**config.mk**
```make
export PLATFORM = asap7
export DESIGN_NAME = ifetch_buf
export DESIGN_NICKNAME = d
export VERILOG_FILES = /design/src/rtl/ifetch_buf.sv
export SDC_FILE = /design/constraint.sdc
export NUM_CORES = 1
export LEC_CHECK = 0
export ABC_AREA = 1
export BUFFER_PORTS_ARGS = -buffer_cell BUFx2_ASAP7_75t_R
export CAP_MARGIN = 15
export CELL_PAD_IN_SITES_DETAIL_PLACEMENT = 0
export CELL_PAD_IN_SITES_GLOBAL_PLACEMENT = 1
export CORE_MARGIN = 1
export CORE_UTILIZATION = 40
export CORNER = TC
export DETAILED_ROUTE_END_ITERATION = 10
export GPL_ROUTABILITY_DRIVEN = 1
export PLACE_DENSITY = 0.8
export SETUP_SLACK_MARGIN = 5.0
export SYNTH_ARGS = -nofsm -noshare
export SYNTH_HDL_FRONTEND = slang
export SYNTH_SLANG_ARGS = --single-unit
```
**constraint.sdc**
```tcl
# times in ps, capacitances in fF
create_clock -name clk -period 530 [get_ports clk]
set_clock_uncertainty 20 [all_clocks]
set_input_delay 79.5 -clock clk [delete_from_list [all_inputs] [get_ports clk]]
set_output_delay 79.5 -clock clk [all_outputs]
set_load 5 [all_outputs]
```
**src/rtl/ifetch_buf.sv**
```systemverilog
// Instruction fetch buffer: fetches two words per ROM access into a circular
// queue of {pc, word} entries. Optional stall statistic enabled by IFB_STAT_EN.
module ifetch_buf #(
  parameter int                 WIDTH    = 32,
  parameter int                 AWIDTH   = 30,
  parameter int                 DEPTH    = 4,
  parameter logic [AWIDTH-1:0]  RESET_PC = '0
) (
  input  logic              clk,
  input  logic              rst,
  input  logic              run,
  input  logic              redirect,
  input  logic [AWIDTH-1:0] redirect_pc,
  output logic              cs,
  output logic [AWIDTH-1:0] addr,
  input  logic [WIDTH-1:0]  dout_eve,
  input  logic [WIDTH-1:0]  dout_odd,
  output logic              inst_valid,
  output logic [WIDTH-1:0]  inst,
  output logic [AWIDTH-1:0] inst_pc,
  input  logic              inst_ready,
  output logic [15:0]       stall_cnt
);

  localparam int PW = $clog2(DEPTH);
  localparam int CW = $clog2(DEPTH + 1);
  localparam logic [CW-1:0] FREE2_MAX = CW'(DEPTH - 2);

  typedef enum logic [1:0] {IDLE, FETCH, FULL} state_t;

  state_t            state, state_next;
  logic [AWIDTH-1:0] fetch_pc;
  logic [CW-1:0]     count, count_next, count_after;
  logic [PW-1:0]     rd_ptr, wr_ptr, wr_ptr_1;
  logic              free_ok, push, pop;

  logic [AWIDTH-1:0] pc_mem   [DEPTH];
  logic [WIDTH-1:0]  word_mem [DEPTH];

  assign free_ok  = (count <= FREE2_MAX);
  assign push     = cs;
  assign pop      = inst_valid & inst_ready & ~redirect;
  assign wr_ptr_1 = wr_ptr + PW'(1);

  // NOTE: every always_comb output gets a default first so no path can infer a latch.
  always_comb begin
    count_next = count;
    if (push) count_next = count_next + CW'(2);
    if (pop)  count_next = count_next - CW'(1);
  end

  assign count_after = redirect ? '0 : count_next;

  // The state reflects run and the occupancy that the next cycle will see.
  always_comb begin
    state_next = IDLE;
    cs         = 1'b0;
    if (run) state_next = (count_after <= FREE2_MAX) ? FETCH : FULL;
    unique case (state)
      IDLE:    cs = run & ~redirect & free_ok;
      FETCH:   cs = run & ~redirect;
      FULL:    cs = 1'b0;
      default: cs = 1'b0;
    endcase
    if (rst) cs = 1'b0;
  end

  // NOTE: sequential state uses non-blocking assignments so every register samples pre-edge values.
  always_ff @(posedge clk or posedge rst) begin
    if (rst) state <= IDLE;
    else     state <= state_next;
  end

  always_ff @(posedge clk or posedge rst) begin
    if (rst) begin
      fetch_pc <= RESET_PC;
      count    <= '0;
      rd_ptr   <= '0;
      wr_ptr   <= '0;
    end else if (redirect) begin
      fetch_pc <= redirect_pc;
      count    <= '0;
      rd_ptr   <= '0;
      wr_ptr   <= '0;
    end else begin
      count <= count_next;
      if (push) begin
        wr_ptr   <= wr_ptr + PW'(2);
        fetch_pc <= fetch_pc + AWIDTH'(2);
      end
      if (pop) rd_ptr <= rd_ptr + PW'(1);
    end
  end

  // NOTE: the entry storage has no reset; count gates every read, so stale contents are never visible.
  always_ff @(posedge clk) begin
    if (push) begin
      pc_mem[wr_ptr]     <= fetch_pc;
      word_mem[wr_ptr]   <= dout_eve;
      pc_mem[wr_ptr_1]   <= fetch_pc + AWIDTH'(1);
      word_mem[wr_ptr_1] <= dout_odd;
    end
  end

  assign addr       = fetch_pc;
  assign inst_valid = (count != '0);
  assign inst       = inst_valid ? word_mem[rd_ptr] : '0;
  assign inst_pc    = inst_valid ? pc_mem[rd_ptr]   : '0;

`ifdef IFB_STAT_EN
  logic [15:0] stall_q;

  always_ff @(posedge clk or posedge rst) begin
    if (rst)
      stall_q <= '0;
    else if (run & ~free_ok & ~redirect & (stall_q != 16'hFFFF))
      stall_q <= stall_q + 16'd1;
  end

  assign stall_cnt = stall_q;
`else
  assign stall_cnt = '0;
`endif

endmodule

```
=== Word-level counts from Yosys, hierarchy flattened ===
Memories as Yosys holds them, arrays and structs flattened.
Cells that the tools add are included.

* Memories kept: 2
* Memory bits (writable): 248
* Register bits after elaboration: 39
* Input port bits: 99
* Word-level logic and storage cells: 43

* Equal/unequal tests: 1
* Muxes and demuxes: 17
* Bitwise gates (word level): 5
* Reductions and logical operators: 4
* Magnitude comparators: 2
* Add/subtract/negate cells: 7

{| class="wikitable"
|+ Memory list
! name !! words !! bits a word !! rd ports !! clocked after Yosys merged registers in !! write ports !! RTL line !! text
|-
| word_mem || 4 || 32 || 1 || 0 || 2 || 38 || <nowiki>logic [WIDTH-1:0] word_mem [DEPTH];</nowiki>
|-
| pc_mem || 4 || 30 || 1 || 0 || 2 || 37 || <nowiki>logic [AWIDTH-1:0] pc_mem [DEPTH];</nowiki>
|}

{| class="wikitable"
|+ Operators with widths
! cell !! count
|-
| two-way mux 30 bit || 3
|-
| two-way mux 32 bit || 1
|-
| adder 30 x 1 -> 30 bit, second input constant || 1
|-
| adder 30 x 2 -> 30 bit, second input constant || 1
|-
| two-way mux 2 bit || 6
|-
| two-way mux 3 bit || 3
|-
| less-or-equal comparator 3 x 2 -> 1 bit, second input constant || 2
|-
| adder 2 x 1 -> 2 bit, second input constant || 2
|-
| AND 1 bit || 4
|-
| nonzero test 2 bit || 2
|-
| adder 3 x 2 -> 3 bit, second input constant || 1
|-
| two-way mux 1 bit || 3
|-
| nonzero test 3 bit || 1
|-
| subtractor 3 x 1 -> 3 bit, second input constant || 1
|-
| adder 2 bit, second input constant || 1
|-
| == test 2 x 1 -> 1 bit, second input constant || 1
|-
| logical NOT 2 bit || 1
|-
| case mux 1 bit (2 select lines) || 1
|-
| inverter 1 bit || 1
|}

=== Depth between registers and ports, before layout ===
Gate-level depths: netlist of the first run.

* Depth after elaboration: 12
* Gate-level depth with buffers: 11
* Depth with buffers taken out: 10

=== Worst setup path after synthesis of the first run ===
OpenSTA, ideal clock, no wires.

* Kind: input to output
* From: input port redirect
* To: output port cs
* Setup slack: 183.4 ps
* Cell stages on the path: 7
* Data arrival time: 247.1 ps
* Path through: BUFx3 NOR2x1 AND3x4 NAND2x2 BUFx4f INVx1 BUFx2

* Word-level cells in the longest chain between the ends: 5

{| class="wikitable"
|+ RTL lines
! what !! RTL line !! text
|-
| from (decl) || 12 || <nowiki>input logic redirect,</nowiki>
|-
| inverter 1 bit (*) || 60, 61 ||
|-
| AND 1 bit (*) || 60, 61 ||
|-
| AND 1 bit || 60 || <nowiki>IDLE: cs = run & ~redirect & free_ok;</nowiki>
|-
| case mux 1 bit (2 select lines) (*) || 59 || <nowiki>unique case (state)</nowiki>
|-
| two-way mux 1 bit (*) || 65 || <nowiki>if (rst) cs = 1'b0;</nowiki>
|-
| to (decl) || 14 || <nowiki>output logic cs,</nowiki>
|}

Mark *: on every way between the ends. The rest lies on a longest branch, timed or not.

=== Worst setup path in the final report of the first run ===
* From: register rd_ptr[0]
* To: output port inst[22]

* Word-level cells in the longest chain between the ends: 2

{| class="wikitable"
|+ RTL lines
! what !! RTL line !! text
|-
| from (decl) || 34 || <nowiki>logic [PW-1:0] rd_ptr, wr_ptr, wr_ptr_1;</nowiki>
|-
| from (signal assigned) || 91 || <nowiki>if (pop) rd_ptr <= rd_ptr + PW'(1);</nowiki>
|-
| memory (4 x 32 bit) || n/a ||
|-
| two-way mux 32 bit || 107 || <nowiki>assign inst = inst_valid ? word_mem[rd_ptr] : '0;</nowiki>
|-
| to (decl) || 19 || <nowiki>output logic [WIDTH-1:0] inst,</nowiki>
|}

Every way passes these cells.

==> results of run 1 <==
==> path summary, 6_finish.rpt <==
path,from,endpoint,slack (ps),depth (start not counted)
setup / recovery,rd_ptr[0],inst[22],18,6
hold / removal,redirect_pc[0],addr[0],8,3
setup reg to reg,count[2],word_mem[1][15],84,7
hold reg to reg,pc_mem[2][0],pc_mem[2][0],33,1
max in group asynchronous,rst,addr[23],436,3
min in group asynchronous,rst,state[1],14,3
==> critical path: cells and delay by family, from the launching register on <==
kind	cells	cell delay (ps)
flip-flops	1	70
AO/OA/AOI/OAI	3	76
buffers and inverters	3	137
==> sequential cells by signal, indices dropped and copies added, names as in the netlist <==
name      flops
state         2
wr_ptr        1
addr         30
pc_mem      120
count         3
word_mem    128
rd_ptr        2
==> through the flow <==
| step | hold slack (ps) | setup WS (ps) | utilization |
|---|---|---|---|
| finish | 8.21 | 18.3 | 0.459 |
| global route | 2.72 | 17.5 | 0.459 |
| CTS | 3.58 | 35.0 | 0.459 |
| detailed placement | 32.6 | 127 | 0.433 |
| global placement | 31.7 | 127 | 0.433 |
| floorplan | 30.5 | 183 | - |
==> placed cells by master, fill, tap and decap left out, drive strengths merged, types with 2 or more instances in the layout <==
cell type and count:
AO21 481, BUF 312, DFFHQN 248, NOR2 245
AOI21 132, AND2 61, INV 61, DFFASRHQN 38
TIEHI 38, NAND2 34, XOR2 22, AND3 18
OAI21 16, AO22 16, TIELO 16, NAND3 9
AO221 9, OA21 7, AOI22 3, OR2 2
NOR3 2
==> final cells by class <==
type	count	area, sq um
well taps	164	4.78
tie cells	54	2.36
repair buffers	285	22.0
clock buffers	27	6.74
clock inverters	5	0.685
multi-input cells	1061	102
fillers	2470	268
inverters	57	2.62
flip-flops and latches	286	86.7
==> routing by layer <==
layer,vias to the layer above,wire length [um],share of wire,track usage
M7,-,0,0,0
M6,0,3,0.00066,0
M5,2,114,0.025,0.0155
M4,124,430,0.094,0.0227
M3,732,2140,0.47,0.183
M2,7781,1880,0.41,0.219
M1,5563,-,-,-
==> power breakdown <==
group          switching [mW]  leakage [nW]  internal (mW)
Clock                   0.235          11.0          0.270
Combinational           0.381           105          0.385
Sequential              0.145          63.2          0.990
Total                   0.761           179           1.64
==> logic make-up (layout without fill, tap and decap cells) <==
| logic type | after synthesis | in the layout | share of synthesized area |
|---|---|---|---|
| other | 2 | 54 | 0.000434 |
| xor gates and xnor gates | 23 | 23 | 0.0184 |
| and+or+nand+nor | 373 | 373 | 0.170 |
| buffers and inverters | 189 | 374 | 0.0627 |
| DFF | 286 | 286 | 0.431 |
| AOI/OAI and AO/OA | 665 | 665 | 0.318 |
==> flow_summary.json, run 1 <==
{
  "synth_area_per_cell_sq_um": 0.131,
  "clockRootBuffer": "BUFx8",
  "syn_inst": 1538,
  "path_common_cell": "AO21x1",
  "wl_per_cell_um": 2.36,
  "port_buffers": 192,
  "status": "finished, final reports clean",
  "worst_ir_drop_vdd_mv": 3.80,
  "power_density_nw_per_um2": 10600,
  "cts_made_buffers": 18,
  "slew_viol_final": 0,
  "synthesis.area_sq_um": 201,
  "slowest_delay_ps": 70,
  "clkSinkCount": 286,
  "htree_levels": 1,
  "arrival_ps": 412,
  "clk_latency_ps": 89,
  "vias_per_cell": 7.32,
  "first_pass_iters": 4,
  "synth_top_area_frac": 0.359,
  "postCtsSetupRepairBufs": 0,
  "cp_slowest_cell": "DFFASRHQNx1",
  "cp_max_fo": 61,
  "synth_cell_type_count": 34,
  "fin_setup_tns_ps": 0,
  "fin_area_sq_um": 228,
  "hpwl_um": 2900,
  "rsz0062_at_grt": "no",
  "drive_gt1_frac": 0.241,
  "hold_path.class": "in -> reg",
  "grt-ovfl-total": 0,
  "cp_cell_sequence": "INVx3, BUFx10, AO21x1, AO21x1, AOI21x1, BUFx2",
  "num_rows": 82,
  "drtIter0Drc": 263,
  "period_needed_ps": 512,
  "grt_usage": 0.0905,
  "drtAntennaViolNets": 0,
  "cts_tree": "built",
  "hold_violations": 0,
  "routabilityCongestion": 0.549,
  "drc": 0,
  "area_delta_synth_final_pct": 13.1,
  "fmax_mhz": 1950,
  "cts.path.max_buffers": 3,
  "synth_most_common_cell": "AO21x1",
  "layout_worst_path_cycle_share": 0.965,
  "tightestPinTransition_ps": 265,
  "yosysTopAreaCell": "DFFHQNx1",
  "finalSetupViolations": 0,
  "holdBufCountCts": 74,
  "finalPower_mw": 2.41,
  "die-area_sq_um": 597,
  "synth_ff_type": "DFFHQNx1",
  "ys_seq_area_frac": 0.431,
  "via_count": 14200,
  "grt_pass1_vias": 13300,
  "max_slew_margin": 0.172,
  "fin_cells": 1939,
  "start_kind": "register",
  "dpl_cell_area_sq_um": 215,
  "wl_um": 4570,
  "path_clk_slew_ps": 17,
  "die_h_um": 24.4,
  "end_kind": "primary output",
  "place_inst": 1833,
  "grt_max_degree": 218,
  "criticalPathCategory": "reg -> out",
  "yosys-top-cells-area": "DFFHQNx1 (36%), AO21x1 (21%), NOR2x1 (10%)",
  "synth_seq_cells": 286,
  "yosysWarnings": 1,
  "core_sq_um": 496,
  "grt_pass1_wl_um": 7000,
  "async_flop_share": 0.133,
  "post_cts_resized": 0,
  "required_ps": 431,
  "cap_violations": 0,
  "ioPinCount": 209,
  "fin_nets": 1862,
  "synthTopCellsByCount": "AO21x1 (481), DFFHQNx1 (248), NOR2x1 (239)",
  "p_leak_nw": 179,
  "start_util": 0.406,
  "die_width_um": 24.4,
  "insertedDiodeCount": 0
}
Power figures use the tool's default switching activity.
==> inputs of run 2 (changes only) <==
--- a/config.mk
+++ b/config.mk
@@ -8,14 +8,15 @@
 export ABC_AREA = 1
 export BUFFER_PORTS_ARGS = -buffer_cell BUFx2_ASAP7_75t_R
 export CAP_MARGIN = 15
-export CELL_PAD_IN_SITES_DETAIL_PLACEMENT = 0
-export CELL_PAD_IN_SITES_GLOBAL_PLACEMENT = 1
+export CELL_PAD_IN_SITES_DETAIL_PLACEMENT = 1
+export CELL_PAD_IN_SITES_GLOBAL_PLACEMENT = 2
 export CORE_MARGIN = 1
 export CORE_UTILIZATION = 40
 export CORNER = TC
 export DETAILED_ROUTE_END_ITERATION = 10
 export GPL_ROUTABILITY_DRIVEN = 1
-export PLACE_DENSITY = 0.8
+export MAX_ROUTING_LAYER = M5
+export PLACE_DENSITY = 0.92
 export SETUP_SLACK_MARGIN = 5.0
 export SYNTH_ARGS = -nofsm -noshare
 export SYNTH_HDL_FRONTEND = slang
==> run 2 against run 1 <==
  * Sequential power is essentially flat
  * Register-to-register slack got worse by 73 ps
  * Combinational power increased by 1%
  * First-iteration DRC count fell by 11%
  * Worst hold slack worse by 2.0 ps
  * Utilization rose by 0.23 points
  * Setup slack got worse by 7.0 ps
  * Critical path type is now reg -> reg
==> flow_summary.json, run 2 (synthesis gave the netlist of run 1 again) <==
{
  "finalSetupViolations": 0,
  "max_slew_margin": 0.0326,
  "vias_per_cell": 7.40,
  "status": "finished, final reports clean",
  "clkPwrFrac": 0.212,
  "criticalPathCategory": "reg -> reg",
  "place_inst": 1837,
  "drtIter0Drc": 234,
  "die_h_um": 24.4,
  "comb_power_share": 0.320,
  "worst_ir_drop_vdd_mv": 4.21,
  "cp_cell_sequence": "NAND2x1, NAND3x1, NAND2x2, NOR2x1, BUFx24, BUFx24, NOR2x1, AO21x1",
  "top_register": "word_mem",
  "grt_max_degree": 218,
  "fin_cells": 1943,
  "grt-ovfl-total": 0,
  "slew_viol_final": 0,
  "sw_frac_of_total": 0.317,
  "drc": 0,
  "largest_reg_flops": 128,
  "layout_common_cells": "AO21x1 (481), BUFx2 (269), DFFHQNx1 (248), NOR2x1 (239), AOI21x1 (132)",
  "power_density_nw_per_um2": 10600,
  "cp_max_fo": 114,
  "wl_per_cell_um": 2.49,
  "area_delta_synth_final_pct": 13.7,
  "num_rows": 82,
  "hold_violations": 0,
  "path_clk_slew_ps": 20,
  "drive_gt1_frac": 0.243,
  "routabilityCongestion": 0.583,
  "wl_um": 4840,
  "required_ps": 581,
  "n_fill_cell": 3147,
  "period_needed_ps": 519,
  "fin_ws_ps": 11.3,
  "clockRootBuffer": "BUFx8",
  "end_kind": "register",
  "htree_levels": 1,
  "grt_usage": 0.126,
  "die-area_sq_um": 597,
  "first_pass_iters": 4,
  "grt_pass1_wl_um": 7440,
  "cp_top_family": "simple AND/OR/NAND/NOR gates",
  "hold-worst-slack_ps": 6.23,
  "rsz0062_at_grt": "no",
  "slowest_delay_ps": 75,
  "start_kind": "register",
  "start_util": 0.406,
  "hold_path.class": "in -> reg",
  "post_cts_resized": 0,
  "grt_pass1_vias": 14100,
  "final_common_cell": "AO21x1",
  "p_seq_frac": 0.468,
  "dpl_cell_area_sq_um": 216,
  "insertedDiodeCount": 0,
  "cts_made_buffers": 18,
  "p_switching_mw": 0.769,
  "ioPinCount": 209,
  "clk_latency_ps": 91,
  "via_count": 14400,
  "port_buffers": 192,
  "hpwl_um": 3130,
  "arrival_ps": 570,
  "fin_setup_tns_ps": 0,
  "cts_tree": "built",
  "tightestPinTransition_ps": 310,
  "path_buf_inv": 2,
  "drtAntennaViolNets": 0,
  "postCtsSetupRepairBufs": 0,
  "fmax_mhz": 1930,
  "preCtsSetupSlack_ps": 120,
  "p_int_mw": 1.66,
  "fin_area_sq_um": 229,
  "core_sq_um": 496,
  "cts.path.max_buffers": 3,
  "clkSinkCount": 286,
  "cp_slowest_cell": "DFFASRHQNx1",
  "p_leak_nw": 182,
  "cap_violations": 0,
  "fin_nets": 1867,
  "die_width_um": 24.4,
  "layout_worst_path_cycle_share": 0.979
}
## run 2: cell types whose count changed in the layout (fill, tap and decap cells not counted)
| cell | before | now |
|---|---|---|
| CKINVDCx10 | 1 | 0 |
| INVx3 | 5 | 3 |
| BUFx10 | 2 | 3 |
| BUFx3 | 9 | 11 |
| CKINVDCx5p33 | 0 | 1 |
| BUFx24 | 2 | 3 |
| BUFx8 | 3 | 4 |
| BUFx2 | 272 | 269 |
| BUFx6f | 8 | 10 |
| BUFx4f | 0 | 1 |
| INVx6 | 1 | 2 |
## run 2: layout make-up
| class | instances | area (sq um) | area share |
|---|---|---|---|
| multi-input cells | 1061 | 102 | 0.445 |
| tie cells | 54 | 2.36 | 0.0103 |
| flip-flops and latches | 286 | 86.7 | 0.379 |
| well taps | 164 | 4.78 | 0.0209 |
| clock inverters | 4 | 0.627 | 0.00274 |
| inverters | 57 | 2.62 | 0.0115 |
| clock buffers | 27 | 7.01 | 0.0306 |
| repair buffers | 290 | 22.9 | 0.100 |
## run 2: worst register-to-register path, delay by kind of cell (launching register included)
kind / cells / stage delay, ps
AO/OA/AOI/OAI: 1 / 24
flip-flops: 1 / 75
buffers and inverters: 2 / 103
AND/OR/NAND/NOR: 5 / 279
## run 2: metrics by stage
step	util	power [mW]
after floorplan	-	1.80
after global placement	0.434	1.91
after detailed placement	0.434	1.92
after CTS	0.461	2.44
after global routing	0.462	2.50
final	0.462	2.43
## run 2: routing by layer
metal  track usage  wire length [um]  share of wire  up-vias
M7               -                 0              0        -
M6               -                 0              0        0
M5          0.0178               135          0.028        0
M2           0.227              1950           0.40     8016
M4          0.0189               387          0.080      122
M3           0.205              2370           0.49      673
M1               -                 -              -     5572
## run 2: path summary, 6_finish.rpt
kind / startpoint / to / slack [ps] / cells past startpoint
worst min-delay path: redirect_pc[10] / addr[10] / 6 / 3
max in group asynchronous: rst / addr[24] / 436 / 3
worst min register to register: pc_mem[1][0] / pc_mem[1][0] / 33 / 1
worst max register to register: count[2] / word_mem[0][22] / 11 / 8
min in group asynchronous: rst / state[1] / 13 / 3
worst max-delay path: count[2] / word_mem[0][22] / 11 / 8
## run 2: timing repair
item / CTS / global route
hold buffers: 74 / 0
setup endpoints to repair: 0 / 0
endpoints found under the hold margin: 139 / 0
## run 2: power by group through the flow
stage | registers (mW) | logic [mW] | clock network (mW)
2_1_floorplan | 1.14 | 0.660 | 0
3_3_place_gp | 1.15 | 0.755 | 0
3_5_place_dp | 1.16 | 0.765 | 0
4_1_cts | 1.14 | 0.779 | 0.521
5_1_grt | 1.15 | 0.815 | 0.540
6_report | 1.14 | 0.777 | 0.514
==> inputs of run 3 (changes only) <==
--- a/config.mk
+++ b/config.mk
@@ -13,11 +13,13 @@
 export CORE_MARGIN = 1
 export CORE_UTILIZATION = 40
 export CORNER = TC
+export CTS_BUF_LIST = BUFx4_ASAP7_75t_R
 export DETAILED_ROUTE_END_ITERATION = 10
 export GPL_ROUTABILITY_DRIVEN = 1
 export MAX_ROUTING_LAYER = M5
 export PLACE_DENSITY = 0.92
 export SETUP_SLACK_MARGIN = 5.0
+export SKIP_LAST_GASP = 1
 export SYNTH_ARGS = -nofsm -noshare
 export SYNTH_HDL_FRONTEND = slang
 export SYNTH_SLANG_ARGS = --single-unit
==> run 3 against run 2 <==
  * The run now ends with setup timing unresolved
  * Non-clock buffer count is 103 higher
  * Power is 0.59% higher
  * Critical path depth is 3 lower
  * Global-route usage is 0.58 points higher
  * Clock-buffer cell count is 55 higher
  * Utilization is 1.8 points higher
  * Via count is 4.9% higher
  * Worst hold slack better by 4.5 ps
  * Sequential share of layout area is 1.4 points lower
  * Final cell count is 8.4% higher
  * Combinational power is 2% higher
  * Critical endpoint is now inst[19]
  * Largest cell class unchanged
==> flow_summary.json, run 3 (synthesis gave the netlist of run 1 again) <==
{
  "status": "finished with violations",
  "violations": "setup timing",
  "fin_setup_tns_ps": -93.5,
  "cp_slowest_cell": "DFFASRHQNx1",
  "insertedDiodeCount": 0,
  "clockRootBuffer": "BUFx4",
  "p_switching_mw": 0.779,
  "postCtsSetupRepairBufs": 0,
  "cts_made_buffers": 52,
  "drive_gt1_frac": 0.307,
  "clkSinkCount": 286,
  "die_h_um": 24.4,
  "final_common_cell": "AO21x1",
  "die-area_sq_um": 597,
  "layout_common_cells": "AO21x1 (481), BUFx2 (369), DFFHQNx1 (248), NOR2x1 (238), AOI21x1 (132)",
  "reg2reg_depth": 8,
  "layout_worst_path_cycle_share": 1.02,
  "ioPinCount": 209,
  "dpl_cell_area_sq_um": 216,
  "die_width_um": 24.4,
  "path_clk_slew_ps": 18,
  "hold-worst-slack_ps": 10.7,
  "path_depth": 5,
  "hold_violations": 0,
  "required_ps": 431,
  "p_leak_nw": 188,
  "cts_tree": "built",
  "fmax_mhz": 1850,
  "n_fill_cell": 3302,
  "routabilityCongestion": 0.583,
  "path_buf_inv": 2,
  "cp_max_fo": 124,
  "place_inst": 1837,
  "port_buffers": 192,
  "start_kind": "register",
  "cp_cell_sequence": "BUFx6f, AO21x1, AO21x1, AOI21x1, BUFx2",
  "drc": 0,
  "comb_power_share": 0.323,
  "path_common_cell": "AO21x1",
  "grt-ovfl-total": 0,
  "grt_busiest_layer": "M2",
  "grt_usage": 0.132,
  "fin_nets": 2004,
  "core_sq_um": 496,
  "cap_violations": 0,
  "wl_um": 5020,
  "arrival_ps": 442,
  "drtAntennaViolNets": 0,
  "period_needed_ps": 541,
  "wl_per_cell_um": 2.38,
  "via_count": 15100,
  "grt_max_degree": 218,
  "p_seq_frac": 0.465,
  "fin_cells": 2107,
  "tightestPinTransition_ps": 296,
  "clkPwrFrac": 0.212,
  "multiInputGateArea_sq_um": 102,
  "clk_latency_ps": 103,
  "drtIter0Drc": 235,
  "use_m4": 0.0290,
  "first_pass_iters": 4,
  "num_rows": 82,
  "finalPower_mw": 2.44,
  "cp_top_family": "compound AO/OA/AOI/OAI gates",
  "p_int_mw": 1.66,
  "hold_path.class": "in -> reg",
  "fin_area_sq_um": 238,
  "fin_ws_ps": -11.4,
  "slowest_delay_ps": 73,
  "area_delta_synth_final_pct": 18.1,
  "power_density_nw_per_um2": 10300,
  "ff_latch_area_sq_um": 86.7,
  "grt_pass1_vias": 15100,
  "rsz0062_at_grt": "no",
  "grt_pass1_wl_um": 7780,
  "cts.path.max_buffers": 3,
  "largest_reg_flops": 128,
  "finalSetupViolations": 13,
  "hold_depth": 4,
  "sw_frac_of_total": 0.319,
  "max_slew_margin": 0.0750,
  "m3_usage": 0.210,
  "start_util": 0.406,
  "top_register": "word_mem",
  "worst_ir_drop_vdd_mv": 3.44,
  "vias_per_cell": 7.16,
  "end_kind": "primary output",
  "hpwl_um": 3130,
  "slew_viol_final": 0,
  "htree_levels": 2,
  "criticalPathCategory": "reg -> out",
  "grt.m2_usage": 0.230
}
[run 3: changes by cell type in the layout (fill, tap and decap cells not counted), sizes merged]
cell and change:
BUF +158, CKINVDC -1, INV +7
[run 3: metrics by stage]
step           setup WS, ps   util
3_5_place_dp            120  0.434
2_1_floorplan           183      -
6_report              -11.4  0.480
4_1_cts                19.2  0.478
3_3_place_gp            124  0.434
5_1_grt                14.8  0.480
[run 3: worst register-to-register path: stages, from the launching register on]
cell,delay [ps]
DFFASRHQNx1,76
NAND2x1,37
NAND3x1,27
NAND2x2,52
NOR2x1,39
BUFx24,49
BUFx24,51
NOR2x1,92
AO21x1,22
[run 3: metal layers]
| metal | wire length [um] | vias up | share of wire |
|---|---|---|---|
| M7 | 0 | - | 0 |
| M6 | 0 | 0 | 0 |
| M5 | 160 | 0 | 0.032 |
| M4 | 447 | 176 | 0.089 |
| M3 | 2450 | 741 | 0.49 |
| M2 | 1960 | 8296 | 0.39 |
| M1 | - | 5873 | - |
[run 3: worst paths after layout]
kind / from / slack, ps / end
worst max-delay path: rd_ptr[0] / -11 / inst[19]
worst min-delay path: redirect_pc[14] / 11 / addr[14]
worst max register to register: count[2] / 48 / word_mem[0][22]
worst min register to register: pc_mem[1][0] / 33 / pc_mem[1][0]
max in group asynchronous: rst / 436 / addr[3]
min in group asynchronous: rst / 16 / state[1]
[run 3: power groups by stage]
stage               logic [mW]  clock network, mW  registers (mW)
floorplan                0.660                  0            1.14
global placement         0.755                  0            1.15
detailed placement       0.765                  0            1.16
CTS                      0.790              0.525            1.14
global route             0.828              0.552            1.15
finish                   0.790              0.517            1.14
[run 3: area by class of cell]
class                      instances  share of cell area
tap                              164              0.0201
tie                               54             0.00993
inverter                          57              0.0110
multi-input combinational       1061               0.429
clock inverter                    10             0.00257
sequential                       286               0.365
clock buffer                      82              0.0352
timing repair buffer             393               0.128
[run 3: what timing repair did]
| action | in CTS | in global routing |
|---|---|---|
| setup endpoints to repair | 0 | 33 |
| endpoints found under the hold margin | 199 | 6 |
| hold buffers | 171 | 6 |
| gates resized for setup | 0 | 1 |
